===== src/rtl/snake_pkg.sv =====
// Shared definitions for the snake game-speed controller: state encoding,
// event encoding, default period constants and the level-width helper.
package snake_pkg;

  typedef enum logic [1:0] {
    IDLE  = 2'd0,
    RUN   = 2'd1,
    PAUSE = 2'd2,
    OVER  = 2'd3
  } state_t;

  // Only the highest-priority event of a cycle survives arbitration.
  typedef enum logic [2:0] {
    EV_NONE,
    EV_OVER,
    EV_START,
    EV_PAUSE,
    EV_SPEED
  } event_t;

  localparam int          DEF_WIDTH       = 20;
  localparam int          DEF_LEVELS      = 8;
  localparam logic [19:0] DEF_BASE_PERIOD = 20'd999_999;
  localparam logic [19:0] DEF_STEP        = 20'd100_000;
  localparam logic [19:0] DEF_MIN_PERIOD  = 20'd199_999;

  function automatic int level_width(input int levels);
    return (levels > 1) ? $clog2(levels) : 1;
  endfunction

endpackage


===== src/rtl/snake_tick_scheduler_period_counter.sv =====
// Free-running period counter: counts while enabled, wraps to zero once the
// count reaches or passes the programmed period, and registers a wrap pulse.
module period_counter #(
  parameter int WIDTH = 20
) (
  input  logic             clock,
  input  logic             reset,
  input  logic             en,
  input  logic             clr,
  input  logic [WIDTH-1:0] period,
  output logic [WIDTH-1:0] count,
  output logic             wrap
);

  // The >= compare lets a period that shrank below the current count wrap at once.
  always_ff @(posedge clock) begin
    if (reset || clr) begin
      count <= '0;
      wrap  <= 1'b0;
    end else if (en) begin
      if (count >= period) begin
        count <= '0;
        wrap  <= 1'b1;
      end else begin
        count <= count + WIDTH'(1);
        wrap  <= 1'b0;
      end
    end else begin
      wrap <= 1'b0;
    end
  end

endmodule


===== src/rtl/snake_tick_scheduler.sv =====
// Game-speed controller: sequences IDLE/RUN/PAUSE/OVER, maps the speed level
// to a counter wrap value and emits a one-cycle movement tick.
module snake_tick_scheduler
  import snake_pkg::*;
#(
  parameter int               WIDTH       = DEF_WIDTH,
  parameter int               LEVELS      = DEF_LEVELS,
  parameter logic [WIDTH-1:0] BASE_PERIOD = WIDTH'(DEF_BASE_PERIOD),
  parameter logic [WIDTH-1:0] STEP        = WIDTH'(DEF_STEP),
  parameter logic [WIDTH-1:0] MIN_PERIOD  = WIDTH'(DEF_MIN_PERIOD),
  localparam int              LW          = level_width(LEVELS)
) (
  input  logic             clock,
  input  logic             reset,
  input  logic             start,
  input  logic             pause,
  input  logic             speed_up,
  input  logic             game_over,
  output logic             tick,
  output logic [1:0]       state,
  output logic [LW-1:0]    level,
  output logic [WIDTH-1:0] period,
  output logic [WIDTH-1:0] count
);

  localparam int XW = WIDTH + LW;

  state_t         state_q;
  state_t         state_d;
  event_t         ev;
  logic           do_start;
  logic           do_speed;
  logic           wrap;
  logic [XW-1:0]  base_x;
  logic [XW-1:0]  min_x;
  logic [XW-1:0]  prod_x;
  logic [XW-1:0]  period_x;
  logic [WIDTH-1:0] period_calc;

  always_comb begin
    ev = EV_NONE;
    if (game_over)     ev = EV_OVER;
    else if (start)    ev = EV_START;
    else if (pause)    ev = EV_PAUSE;
    else if (speed_up) ev = EV_SPEED;
  end

  always_comb begin
    state_d  = state_q;
    do_start = 1'b0;
    do_speed = 1'b0;
    case (state_q)
      IDLE, OVER: begin
        if (ev == EV_START) begin
          state_d  = RUN;
          do_start = 1'b1;
        end
      end
      RUN: begin
        case (ev)
          EV_OVER:  state_d  = OVER;
          EV_PAUSE: state_d  = PAUSE;
          EV_SPEED: do_speed = 1'b1;
          default:  ;
        endcase
      end
      PAUSE: begin
        if (ev == EV_OVER)       state_d = OVER;
        else if (ev == EV_PAUSE) state_d = RUN;
      end
      default: state_d = IDLE;
    endcase
  end

  always_ff @(posedge clock) begin
    if (reset) state_q <= IDLE;
    else       state_q <= state_d;
  end

  always_ff @(posedge clock) begin
    if (reset || do_start) begin
      level <= '0;
    end else if (do_speed && (level != LW'(LEVELS - 1))) begin
      level <= level + LW'(1);
    end
  end

  // Widened arithmetic so a large level*STEP cannot underflow before the clamp.
  always_comb begin
    base_x   = XW'(BASE_PERIOD);
    min_x    = XW'(MIN_PERIOD);
    prod_x   = XW'(level) * XW'(STEP);
    period_x = min_x;
    if ((prod_x <= base_x) && ((base_x - prod_x) >= min_x)) begin
      period_x = base_x - prod_x;
    end
  end

  assign period_calc = WIDTH'(period_x);

  always_ff @(posedge clock) begin
    if (reset || do_start) period <= BASE_PERIOD;
    else                   period <= period_calc;
  end

  // Counting tracks the state being entered, so a pause freezes the count
  // on the same edge it is accepted and a resume counts immediately.
  period_counter #(
    .WIDTH (WIDTH)
  ) u_period_counter (
    .clock  (clock),
    .reset  (reset),
    .en     (state_d == RUN),
    .clr    (do_start),
    .period (period),
    .count  (count),
    .wrap   (wrap)
  );

  assign tick  = wrap && (state_q != OVER);
  assign state = state_q;

endmodule


===== config.mk =====
export PLATFORM = ihp-sg13g2
export DESIGN_NAME = snake_tick_scheduler
export DESIGN_NICKNAME = d
export VERILOG_FILES = /design/src/rtl/snake_pkg.sv /design/src/rtl/snake_tick_scheduler_period_counter.sv /design/src/rtl/snake_tick_scheduler.sv
export SDC_FILE = /design/constraint.sdc
export NUM_CORES = 1
export LEC_CHECK = 0
export BUFFER_PORTS_ARGS = -buffer_cell sg13g2_buf_4
export CAP_MARGIN = 20
export CORE_UTILIZATION = 55
export DETAILED_ROUTE_END_ITERATION = 12
export PLACE_DENSITY_LB_ADDON = 0.2
export REMOVE_ABC_BUFFERS = 1
export SYNTH_ARGS = -nofsm -noshare
export SYNTH_HDL_FRONTEND = slang
export SYNTH_HIERARCHICAL = 1
export SYNTH_SLANG_ARGS = --single-unit

===== constraint.sdc =====
create_clock -name clock -period 2.4 [get_ports clock]
set_input_delay 0.48 -clock clock [delete_from_list [all_inputs] [get_ports clock]]
set_output_delay 0.48 -clock clock [all_outputs]
set_load 0.02 [all_outputs]

After elaboration in Yosys (flattened, before gate mapping)
Index checks and enable logic that the tools add are counted.

Register bits: 46. Bits of input ports: 6. Output and inout port bits: 46. Logic and storage cells: 49.

Add/subtract/negate cells: 3. $mul: 1. $lt $le $gt $ge: 3. Equal/unequal tests: 10. Muxes and demuxes: 16. Bitwise logic cells: 2. Reductions and logical operators: 8.

Operators with widths (number): 20-bit two-way mux (2); 23-bit by 18-bit greater-or-equal comparator with 1-bit output, second input constant (1); 20-bit by 20-bit subtractor with 21-bit output, first input constant (1); 20-bit by 1-bit adder with 20-bit output, second input constant (1); 20-bit greater-or-equal comparator (1); 20-bit <= comparator, second input constant (1); 3-bit by 12-bit multiplier with 15-bit output, second input constant (1); 3-bit two-way mux (4); 3-bit by 2-bit == test with 1-bit output, second input constant (2); 2-bit two-way mux (3); 2-bit case mux with 3 select lines (1); 2-bit OR reduction (3); 1-bit two-way mux (5); 2-bit by 1-bit == test with 1-bit output, second input constant (2); 2-bit == test, second input constant (2); 2-bit case mux with 2 select lines (1); 3-bit by 1-bit adder with 3-bit output, second input constant (1); 3-bit by 1-bit == test with 1-bit output, second input constant (1); 3-bit == test, second input constant (1); 1-bit logical AND (3); 3-bit inequality test, second input constant (1); 2-bit logical NOT (1); 2-bit inequality test, second input constant (1); 1-bit NOT (2); 1-bit logical OR (1).

Longest topological paths before layout
Gate-level depths: netlist of the first run.

Word-level depth: 11. Gate-level depth with buffers: 11. Depth with buffers taken out: 11.

Hierarchy
Netlist of the first run, hierarchy kept.

By module, submodules not included: period_counter (times used 1, cells an instance 180, area each 2554.4 um^2, seq. area each 1028.8 um^2); snake_tick_scheduler (times used 1, cells an instance 97, area each 1727.3 um^2, seq. area each 979.8 um^2).

Worst setup path before layout of the first run
OpenSTA, ideal clock, no wires.

Kind: input to register. Start point: input port start. End point: register u_period_counter.count[16]. Library setup time: 131 ps. Arrival time: 1933 ps. Data required time: 2269 ps. Path slack: 336 ps. Stages on the path: 11. Path buffers: 0. Cell sequence: nand2b_1 -> nor2_1 -> a21oi_1 -> a21oi_1 -> nand4_1 -> nor4_1 -> and4_2 -> nand4_1 -> nor3_1 -> xnor2_1 -> nor2_1.

Cells in the longest elaborated chain, start to end: 7. Elaborated cells between the ends (all ways): 14. Those cells by class: eq/ne: 4; mux: 9; reduce/logical: 1.

Ends and longest elaborated chain: start, declared (line snake_tick_scheduler.sv:15) `input logic start,`; 3-bit two-way mux (*) (line snake_tick_scheduler.sv:43) `else if (start) ev = EV_START;`; 3-bit two-way mux (*) (line snake_tick_scheduler.sv:42) `if (game_over) ev = EV_OVER;`; 3-bit by 2-bit == test with 1-bit output (line snake_tick_scheduler.sv:60, snake_tick_scheduler.sv:69); 2-bit two-way mux (line snake_tick_scheduler.sv:69) `else if (ev == EV_PAUSE) state_d = RUN;`; 2-bit two-way mux (line snake_tick_scheduler.sv:68) `if (ev == EV_OVER) state_d = OVER;`; 2-bit case mux with 3 select lines (line snake_tick_scheduler.sv:52) `case (state_q)`; 2-bit by 1-bit == test with 1-bit output (line snake_tick_scheduler.sv:113) `.en (state_d == RUN),`; end signal, assigned (line snake_tick_scheduler_period_counter.sv:25) `count <= count + WIDTH'(1);`; end, declared (line snake_tick_scheduler_period_counter.sv:11) `output logic [WIDTH-1:0] count,`.

Every way passes the cells marked *; elsewhere a longest branch is shown, timed or not. A chain may end at the register's enable or synchronous reset.

Worst setup path in the final report of the first run
Start point: register u_period_counter.count[17]. End point: register u_period_counter.count[17].

Cells in the longest elaborated chain, start to end: 2. Elaborated cells between the ends (all ways): 3. Those cells by class: add/sub: 1; order compare: 1; mux: 1.

Ends and longest elaborated chain: 20-bit by 1-bit adder with 20-bit output / 20-bit greater-or-equal comparator (equally long branches) (line snake_tick_scheduler_period_counter.sv:25, snake_tick_scheduler_period_counter.sv:21); 20-bit two-way mux (*) (line snake_tick_scheduler_period_counter.sv:21) `if (count >= period) begin`.

Marked as above.

==> metrics, run 1 <==
Critical R2R Capture=u_period_counter/count[17]$_SDFFE_PP0P_; die extent in x=about 120 µm; number of hold violations in the final report=0; Tot GR Track Use=0.06941; number of global-route vias before repair=2007; floorplan core area=around 7300 µm²; first element of the critical path=u_period_counter/count[17]$_SDFFE_PP0P_; number of sinks handled by clock tree synthesis=just over 40; Layout area overhead=27.58%; minimum clock period=around 2 ns; count of H-tree levels built during CTS=3; number of distinct library cell variants in the gate-level netlist after synthesis=33; # resized after CTS=0; number of setup violations in the final report=0; Skew-Pair Late Insertion Delay=between 0.2 and 0.25 ns; drt wl/cell=19.35 µm; combined buffer and inverter count along the critical path=1; initial drt markers=76; sequential element share of the synthesized area=0.4691; start of the worst register-to-register path=u_period_counter/count[17]$_SDFFE_PP0P_; setup fix buffers added after clock tree synthesis=0; GRT Residual Overflow=0; largest family of logic cells by synthesized area=simple AND/OR/NAND/NOR gates; flop2flop setup slack=around 0.44 ns; worst-case clock skew=~0.0047 ns; Max stage delay on crit path=between 0.4 and 0.5 ns; Tapcells=0; die area=15190 µm²; number of buffers created by CTS=9; DRC errors left=0; kind of critical path=reg -> reg; number of nets with antenna violations after routing=0; Most used DFF post-synth=dfrbpq_1; max-cap violations=0; number of antenna violations at the first check in global routing=0; Worst Tran Pin Value=roughly 0.47 ns; number of I/O pins=52; maximum fanout count along the critical path=8; max-slew violation count=0; Gate Count Post-Synth=roughly 280; destination of the critical timing path=u_period_counter/count[17]$_SDFFE_PP0P_; Antenna diodes=0; cell with the largest stage delay on the worst path=o21ai_1; Longest Clk Path Bufs=2; half-perimeter wire length after detailed placement=6035 µm; site row count=22; number of vias after detailed routing=about 2000; Routed WL=approximately 7600 µm; total power per unit cell area=around 240 nW/µm²; fraction of synthesized area in multiplexers=0.009323; cell family with the largest share of critical-path delay=compound AO/OA/AOI/OAI gates; Power Total=1.302 mW; clock tree from TritonCTS=done; average cell area after synthesis=15.46 µm²; number of max-fanout violations in the final report=0; share of the synthesized netlist area taken by xor and xnor gates=0.07119; warning count from the yosys run=4; setup repair after global routing missed its margin=no; total of buffers placed on input and output ports=46; fmax=slightly above 500 MHz; complex-gate fraction of the synthesized area=0.1033; depth of the critical timing path with buffers and inverters included=8; outcome=finished, final reports clean; worst endpoint required time=about 2.5 ns; CTS Hold Bufs=0; number of iterations in the first detailed-routing pass=4; clock-pin slew on the worst setup and hold paths=around 0.04 ns; final worst-path cycle share=0.8160; maximum number of pins on one net before global-route repair=9; Hold Path Class=reg -> reg; static leakage=144.2 nW; fill count=350; Final #Nets=392; fraction of layout instances using a drive strength above 1=0.1739; mean number of vias per cell=just over 5; critical path startpoint category=flop; cell area after synthesis=about 4300 µm²; cell chosen for the clock root=buf_4; arrival time reported for the critical path endpoint=2.07 ns; depth of the worst register-to-register path=8; global-route wire length before repair=approximately 12000 µm; CP endpoint kind=flop; Relative slew margins=0.8129; simple-gate share of the synthesized area=0.2852; routability congestion estimate=0.4928; die outline height=about 120 µm; critical path, cell by cell=nor2b_1, nor4_2, nand4_1, a221oi_1, a221oi_1, o21ai_1, buf_2, nor2_1; number of synthesized register bits=between 40 and 50; most prevalent standard cell on the critical path=a221oi_1; initial core utilization=0.5862; final setup TNS=0 ns; maximum vdd ir drop=just over 3 mV
## Yosys cell counts (3+ instances only)
master / number / area [µm²]
dfrbpq_1: 41 / 2009
nor2_1: 27 / 196.0
inv_1: 25 / 136.1
nand2_1: 18 / 130.6
a21oi_1: 16 / 145.2
o21ai_1: 15 / 136.1
xnor2_1: 15 / 217.7
nand2b_1: 14 / 127.0
nor2b_1: 14 / 127.0
and2_1: 10 / 90.72
buf_1: 8 / 58.06
nand4_1: 8 / 87.09
nor3_1: 8 / 72.58
a22oi_1: 6 / 65.09
nand3_1: 6 / 54.43
xor2_1: 6 / 87.09
and3_1: 5 / 63.50
or2_1: 5 / 45.36
a221oi_1: 4 / 58.06
a21o_1: 3 / 38.10
nor3_2: 3 / 48.99
nor4_1: 3 / 32.66
## routing by layer
metal   wire [µm]  track usage  vias up
Metal3       3369       0.1072       28
Metal4        101            0        0
Metal1          -            -     1118
Metal5          0            0        -
Metal2       4093       0.1797      886
## state kept, by name, summed over array words and instances, names as in the netlist
register / count
level: 3
period: 15
state: 2
u_period_counter/count: 20
u_period_counter/wrap: 1
## cell usage in the layout, fill, tap and decap left out, types with 10 or more instances in the layout
master / Yosys / final
a21oi_1: 16 / 16
and2_1: 10 / 10
buf_4: 0 / 55
dfrbpq_1: 41 / 41
inv_1: 25 / 32
nand2_1: 18 / 18
nand2b_1: 14 / 14
nor2_1: 27 / 27
nor2b_1: 14 / 14
o21ai_1: 15 / 15
tiehi: 2 / 55
xnor2_1: 15 / 15
## worst reg2reg max path, delay by kind of cell, from the launching register on
family                 cells  stage delay (ns)
AO/OA/AOI/OAI              3             0.80
flip-flops                 1             0.24
buffers and inverters      1             0.24
AND/OR/NAND/NOR            4             0.58
## layout make-up
type | count | area (µm²) | area share
tie | 55 | 399.2 | 0.07307
timing repair buffer | 56 | 742.1 | 0.1358
clock inverter | 7 | 38.10 | 0.006974
clock buffer | 9 | 130.6 | 0.02391
multi-input combinational | 198 | 2009 | 0.3677
inverter | 25 | 136.1 | 0.02491
sequential | 41 | 2009 | 0.3677
## power by group
part	total, mW	switching, mW	internal, mW
clock network	0.306	0.159	0.146
logic	0.0767	0.0474	0.0293
registers	0.919	0.00583	0.913
## cells by family after synthesis
group,count (synthesis)
multiplexers,2
XOR/XNOR,21
AO/OA/AOI/OAI,44
buffers and inverters,36
AND/OR/NAND/NOR,131
other,2
flip-flops,41
## through the flow
step	instance area [µm²]	util	hold slack, ns	std cells	worst slack (ns)
2_1_floorplan	4552	-	0.3464	319	0.3280
3_3_place_gp	5294	0.7248	0.3144	375	0.3214
3_5_place_dp	5294	0.7248	0.3179	375	0.2480
4_1_cts	5463	0.7479	0.3304	391	0.4519
5_1_grt	5463	0.7479	0.3542	391	0.2115
6_report	5463	0.7479	0.3234	391	0.4417
## how the worst min path moves through the flow
stage	start	end	slack, ns	depth (start not counted)
6_report	u_period_counter/count[19]$_SDFFE_PP0P_	u_period_counter/count[19]$_SDFFE_PP0P_	0.32	2
4_1_cts	u_period_counter/count[19]$_SDFFE_PP0P_	u_period_counter/count[19]$_SDFFE_PP0P_	0.33	2
3_5_place_dp	u_period_counter/count[19]$_SDFFE_PP0P_	u_period_counter/count[19]$_SDFFE_PP0P_	0.32	2
2_1_floorplan	u_period_counter/count[19]$_SDFFE_PP0P_	u_period_counter/count[19]$_SDFFE_PP0P_	0.35	2
5_1_grt	u_period_counter/count[19]$_SDFFE_PP0P_	u_period_counter/count[19]$_SDFFE_PP0P_	0.35	2
3_3_place_gp	u_period_counter/count[19]$_SDFFE_PP0P_	u_period_counter/count[19]$_SDFFE_PP0P_	0.31	2
Note: power is estimated with default switching activity, not from simulation.
==> run 2, diff against run 1 <==
ABC_AREA = 1   (was not set)
CORE_UTILIZATION = 50   (was 55)
clock period = 1.78 ns   (was 2.4 ns; I/O delays follow)
==> run 2 against run 1 <==
- via count is 5.7% higher
- utilization is 4.5 points lower
- die area is 4.9% higher
- flip-flop and latch count stayed put
- clock skew is 0.0037 ns higher
- worst setup slack worse by 0.40 ns
- sequential power is 35% higher
- largest cell class is now sequential cells
==> metrics, run 2 <==
cell area after synthesis=between 4000 and 5000 µm²; die extent in x=roughly 130 µm; max-slew violation count=0; Final #Nets=roughly 430; Most used DFF post-synth=dfrbpq_1; dominant cells by area after synthesis=dfrbpq_1, nor2_1, nand2_1; fmax=576.3 MHz; CTS Hold Bufs=0; worst endpoint required time=about 1.4 ns; Skew-Pair Late Insertion Delay=0.23 ns; count of H-tree levels built during CTS=3; Critical R2R Capture=u_period_counter/count[18]$_SDFFE_PP0P_; flip-flop count of the largest register after layout=20; Tot GR Track Use=0.06754; arrival time reported for the critical path endpoint=1.38 ns; maximum number of pins on one net before global-route repair=9; combined buffer and inverter count along the critical path=12; Routed WL=between 7000 and 8000 µm; Worst Tran Pin Value=~0.23 ns; fraction of synthesized area in multiplexers=0; DRC errors left=0; Relative slew margins=0.9071; top register by number of flip-flops=u_period_counter/count; non-filler instance count after layout=between 400 and 500; most used cells in the layout excluding fill and tap cells=tiehi, buf_4, inv_1; complex-gate fraction of the synthesized area=0.07236; maximum fanout count along the critical path=4; worst hold stages=2; die area=15930 µm²; flop2flop setup slack=roughly 0.15 ns; clock tree from TritonCTS=done; fill count=410; final setup TNS=0 ns; minimum clock period=1.735 ns; number of nets with antenna violations after routing=0; number of sinks handled by clock tree synthesis=just over 40; most numerous cell types in the synthesized netlist=inv_1, nor2_1, dfrbpq_1; critical path, cell by cell=buf_1, buf_1, buf_1, buf_1, buf_1, buf_1, buf_1, buf_1, buf_1, buf_1, buf_1, a21oi_1, buf_4; drt wl/cell=17.93 µm; area share of the largest cell type after synthesis=0.4830; global-route wire length before repair=11820 µm; Power Total=1.797 mW; sequential cell area=2012 µm²; Gate Count Post-Synth=295; floorplan core area=between 7000 and 8000 µm²; Tapcells=0; warning count from the yosys run=4; library cell occupying the most area in the post-synthesis netlist=dfrbpq_1; cell family with the largest share of critical-path delay=buffers and inverters; number of iterations in the first detailed-routing pass=4; outcome=finished, final reports clean; mean number of vias per cell=~5.0; sequential element share of the synthesized area=0.4830; clock-pin slew on the worst setup and hold paths=0.04 ns; most prevalent standard cell on the critical path=buf_1; number of synthesized register bits=41; number of antenna violations at the first check in global routing=0; site row count=23; kind of critical path=reg -> out; fin worst setup slack=0.04474 ns; worst-case clock skew=around 0.0084 ns; setup repair after global routing missed its margin=yes; Hold Worst Slack=around 0.27 ns; most instantiated library cell after synthesis=inv_1; area occupied by multi-input gates=1756 µm²; dpl ws=-0.08094 ns; number of global-route vias before repair=slightly above 2000; die outline height=126.2 µm; share of the synthesized netlist area taken by xor and xnor gates=0.01745; largest registers ranked by flip-flop count=u_period_counter/count (20), period (15), level (3); cell with the largest stage delay on the worst path=dfrbpq_2; number of buffers created by CTS=9; number of placed instances with taps included=between 400 and 500; max-cap violations=0; worst hold start=reset; number of distinct library cell variants in the gate-level netlist after synthesis=29; final worst-path cycle share=0.9749; Antenna diodes=0; total power per unit cell area=324.2 nW/µm²; total of buffers placed on input and output ports=between 40 and 50; number of max-fanout violations in the final report=0; number of setup violations in the final report=0; depth of the worst register-to-register path=12; number of vias after detailed routing=2147; worst hold path endpoint=state[1]$_SDFF_PP0_; cell chosen for the clock root=buf_4; Longest Clk Path Bufs=2; simple-gate share of the synthesized area=0.3277; average cell area after synthesis=14.10 µm²; Layout area overhead=33.29%; static leakage=~170 nW; GRT Residual Overflow=0; maximum vdd ir drop=5.142 mV; half-perimeter wire length after detailed placement=around 6200 µm; number of I/O pins=52; initial core utilization=0.5273; CP endpoint kind=primary output; start of the worst register-to-register path=u_period_counter/count[0]$_SDFFE_PP0P_; Max stage delay on crit path=0.21 ns; largest family of logic cells by synthesized area=simple AND/OR/NAND/NOR gates; Hold Path Class=in -> reg; number of hold violations in the final report=0; fraction of layout instances using a drive strength above 1=0.2158; routability congestion estimate=a little under 0.5; critical path startpoint category=flop; initial drt markers=approximately 110
run 2: changes by cell type after synthesis, sizes merged, moves of 9 or more:
cell,before,now
inv,25,52
o21ai,15,2
nor2,28,49
nor3,11,33
nor2b,14,5
xnor2,15,4
nand2,18,40
nand2b,16,5
run 2: kinds of logic after synthesis:
kind of cell / count (synthesis)
AND/OR/NAND/NOR: 154
buffers and inverters: 62
flip-flops: 41
AO/OA/AOI/OAI: 31
XOR/XNOR: 5
other: 2
run 2: metal layers:
| metal | vias up | routed length (µm) | track usage |
|---|---|---|---|
| Metal1 | 1177 | - | - |
| Metal4 | 0 | 340 | 0.002095 |
| Metal3 | 66 | 3064 | 0.09707 |
| Metal2 | 904 | 4322 | 0.1820 |
| Metal5 | - | 0 | 0 |
run 2: repair_timing:
item,4_1_cts,5_1_grt
gates resized for setup,0,7
setup buffers,0,14
setup endpoints to repair,0,5
hold endpoints to repair,0,0
run 2: how the worst max path moves through the flow:
stage               slack, ns                 from                                      end  depth (start not counted)
CTS                      0.08  state[0]$_SDFF_PP0_  u_period_counter/count[18]$_SDFFE_PP0P_                         14
detailed placement      -0.08                start  u_period_counter/count[18]$_SDFFE_PP0P_                         15
finish                   0.04  state[1]$_SDFF_PP0_                                     tick                         13
global route            -0.07  state[1]$_SDFF_PP0_                                     tick                         13
global placement        -0.04                start  u_period_counter/count[18]$_SDFFE_PP0P_                         15
floorplan               -0.20                start  u_period_counter/count[18]$_SDFFE_PP0P_                         13
run 2: per-stage QoR:
step	util	cell area, µm²
final	0.7028	5543
after global routing	0.7028	5543
after CTS	0.6865	5414
after detailed placement	0.6651	5245
after global placement	0.6651	5245
after floorplan	-	4453
run 2: area by class of cell:
type / count / area share
flip-flops and latches: 41 / 0.3630
multi-input cells: 190 / 0.3169
repair buffers: 77 / 0.1617
tie cells: 55 / 0.07201
inverters: 52 / 0.05597
clock buffers: 9 / 0.02357
clock inverters: 7 / 0.006874
run 2: power by group:
group | internal, mW | switching [mW]
logic | 0.0512 | 0.0882
registers | 1.23 | 0.00917
clock network | 0.197 | 0.216
total | 1.48 | 0.314
==> run 3, diff against run 2 <==
ABC_AREA = not set   (was 1)
==> run 3 against run 2 <==
- flip-flop and latch count unchanged
- final area rose by 1.9%
- global-route usage is 0.13 points higher
- critical path depth decreased by 2
- highest routed layer unchanged
- cell count is 4.6% lower
- clock power up 1%
- worst setup slack worse by 0.017 ns
==> metrics, run 3 (same netlist as run 1, synthesis figures left out) <==
drt wl/cell=approximately 19 µm; Tot GR Track Use=0.06881; non-filler instance count after layout=411; fmax=between 500 and 600 MHz; minimum clock period=around 1.8 ns; initial drt markers=107; Routed WL=7792 µm; flip-flop count of the largest register after layout=20; number of buffers created by CTS=9; total of buffers placed on input and output ports=46; maximum vdd ir drop=just under 3 mV; GRT busiest layer=Metal2; global-route wire length before repair=12300 µm; initial core utilization=0.5122; Critical R2R Capture=u_period_counter/count[16]$_SDFFE_PP0P_; GRT Residual Overflow=0; Layout area overhead=31.86%; destination of the critical timing path=u_period_counter/count[16]$_SDFFE_PP0P_; total power per unit cell area=approximately 310 nW/µm²; outcome=finished, final reports clean; number of iterations in the first detailed-routing pass=4; most prevalent standard cell on the critical path=nand4_1; Seq pwr share=0.699; fraction of layout instances using a drive strength above 1=0.1873; Metal4 demand-to-capacity share in global routing=0; number of global-route vias before repair=between 2000 and 2500; Relative slew margins=0.9084; setup repair after global routing missed its margin=yes; number of sinks handled by clock tree synthesis=41; number of setup violations in the final report=0; site row count=24; start of the worst register-to-register path=state[1]$_SDFF_PP0_; floorplan core area=8361 µm²; DRC errors left=0; Max stage delay on crit path=approximately 0.2 ns; CTS Hold Bufs=0; maximum fanout count along the critical path=4; die outline height=about 130 µm; number of antenna violations at the first check in global routing=0; critical path startpoint category=flop; top register by number of flip-flops=u_period_counter/count; number of max-fanout violations in the final report=0; clock tree from TritonCTS=done; Longest Clk Path Bufs=2; number of vias after detailed routing=around 2100; static leakage=195.9 nW; largest registers ranked by flip-flop count=u_period_counter/count (20), period (15), level (3); combined buffer and inverter count along the critical path=1; clock-pin slew on the worst setup and hold paths=0.04 ns; number of I/O pins=52; Final #Nets=a little over 400; Antenna diodes=0; switching power=295.5 µW; Worst Tran Pin Value=0.2296 ns; CP endpoint kind=flop; die extent in x=~130 µm; maximum number of pins on one net before global-route repair=9; fill count=approximately 440; Skew-Pair Late Insertion Delay=between 0.2 and 0.25 ns; GRT Metal3 Usage=0.1048; Hold Worst Slack=between 0.2 and 0.3 ns; logic gate share of total power=0.064; cell chosen for the clock root=buf_4; Internal=between 1 and 1.5 mW; depth of the worst register-to-register path=11; global routing Metal2 resource utilization=0.1793; cell with the largest stage delay on the worst path=dfrbpq_1; worst-case clock skew=0.007333 ns; cell family with the largest share of critical-path delay=simple AND/OR/NAND/NOR gates; count of H-tree levels built during CTS=3; first element of the critical path=state[1]$_SDFF_PP0_; number of nets with antenna violations after routing=0; half-perimeter wire length after detailed placement=between 6000 and 7000 µm; max-cap violations=0; critical path, cell by cell=nand2b_2, or2_1, a21oi_2, nand4_1, nor4_2, buf_2, and4_2, nand4_1, nor3_1, xnor2_1, nor2_1; mean number of vias per cell=5.117; Tapcells=0; number of placed instances with taps included=just under 400; max-slew violation count=0; flop2flop setup slack=roughly 0.028 ns; Hold Path Class=in -> reg; routability congestion estimate=around 0.49; kind of critical path=reg -> reg; arrival time reported for the critical path endpoint=1.87 ns; depth of the critical timing path with buffers and inverters included=11; most used cells in the layout excluding fill and tap cells=tiehi, buf_4, dfrbpq_1; worst endpoint required time=between 1.5 and 2 ns; final worst-path cycle share=0.9843; clock share of power=0.237; number of hold violations in the final report=0; Switching Fraction=0.1669; die area=between 15000 and 20000 µm²
run 3: final cells by class:
type	count	area [µm²]	share of cell area
clock buffer	9	130.6	0.02314
clock inverter	7	38.10	0.006748
inverter	25	136.1	0.02410
multi-input combinational	198	2041	0.3615
sequential	41	2010	0.3560
tie	55	399.2	0.07069
timing repair buffer	76	890.9	0.1578
run 3: metal layers:
layer,part of all wire,wire length [µm],vias up
Metal4,0.014,110,0
Metal5,0,0,-
Metal2,0.56,4386,915
Metal1,-,-,1166
Metal3,0.42,3295,22
run 3: worst min-delay path by stage:
| stage | start | end | slack, ns | cells after the start |
|---|---|---|---|---|
| 6_report | reset | state[1]$_SDFF_PP0_ | 0.27 | 2 |
| 5_1_grt | reset | state[1]$_SDFF_PP0_ | 0.24 | 2 |
| 4_1_cts | reset | state[1]$_SDFF_PP0_ | 0.27 | 2 |
| 3_5_place_dp | level[0]$_SDFFE_PP0P_ | period[5]$_SDFF_PP1_ | 0.28 | 1 |
| 3_3_place_gp | level[0]$_SDFFE_PP0P_ | period[5]$_SDFF_PP1_ | 0.26 | 1 |
| 2_1_floorplan | u_period_counter/count[19]$_SDFFE_PP0P_ | u_period_counter/count[19]$_SDFFE_PP0P_ | 0.35 | 2 |
run 3: power groups by stage:
stage,clock (mW),combinational [mW],sequential [mW]
floorplan,0,0.0583,1.26
global placement,0,0.107,1.25
detailed placement,0,0.109,1.25
CTS,0.434,0.110,1.24
global route,0.478,0.125,1.24
finish,0.419,0.113,1.24
run 3: timing repair:
item / 4_1_cts / 5_1_grt
resized for setup: 1 / 6
endpoints found under the setup margin: 1 / 6
pin swaps: 1 / 5
setup buffers: 1 / 3
run 3: per-stage QoR:
step	worst slack (ns)	power (mW)	instance area, µm²	setup TNS, ns	utilization
after floorplan	-0.1680	1.318	4552	-0.3490	-
after global placement	-0.1135	1.360	5412	-0.4068	0.6474
after detailed placement	-0.1656	1.362	5412	-0.6147	0.6474
after CTS	0.02887	1.781	5594	0	0.6691
after global routing	-0.09724	1.840	5646	-0.3892	0.6753
final	0.02786	1.771	5646	0	0.6753
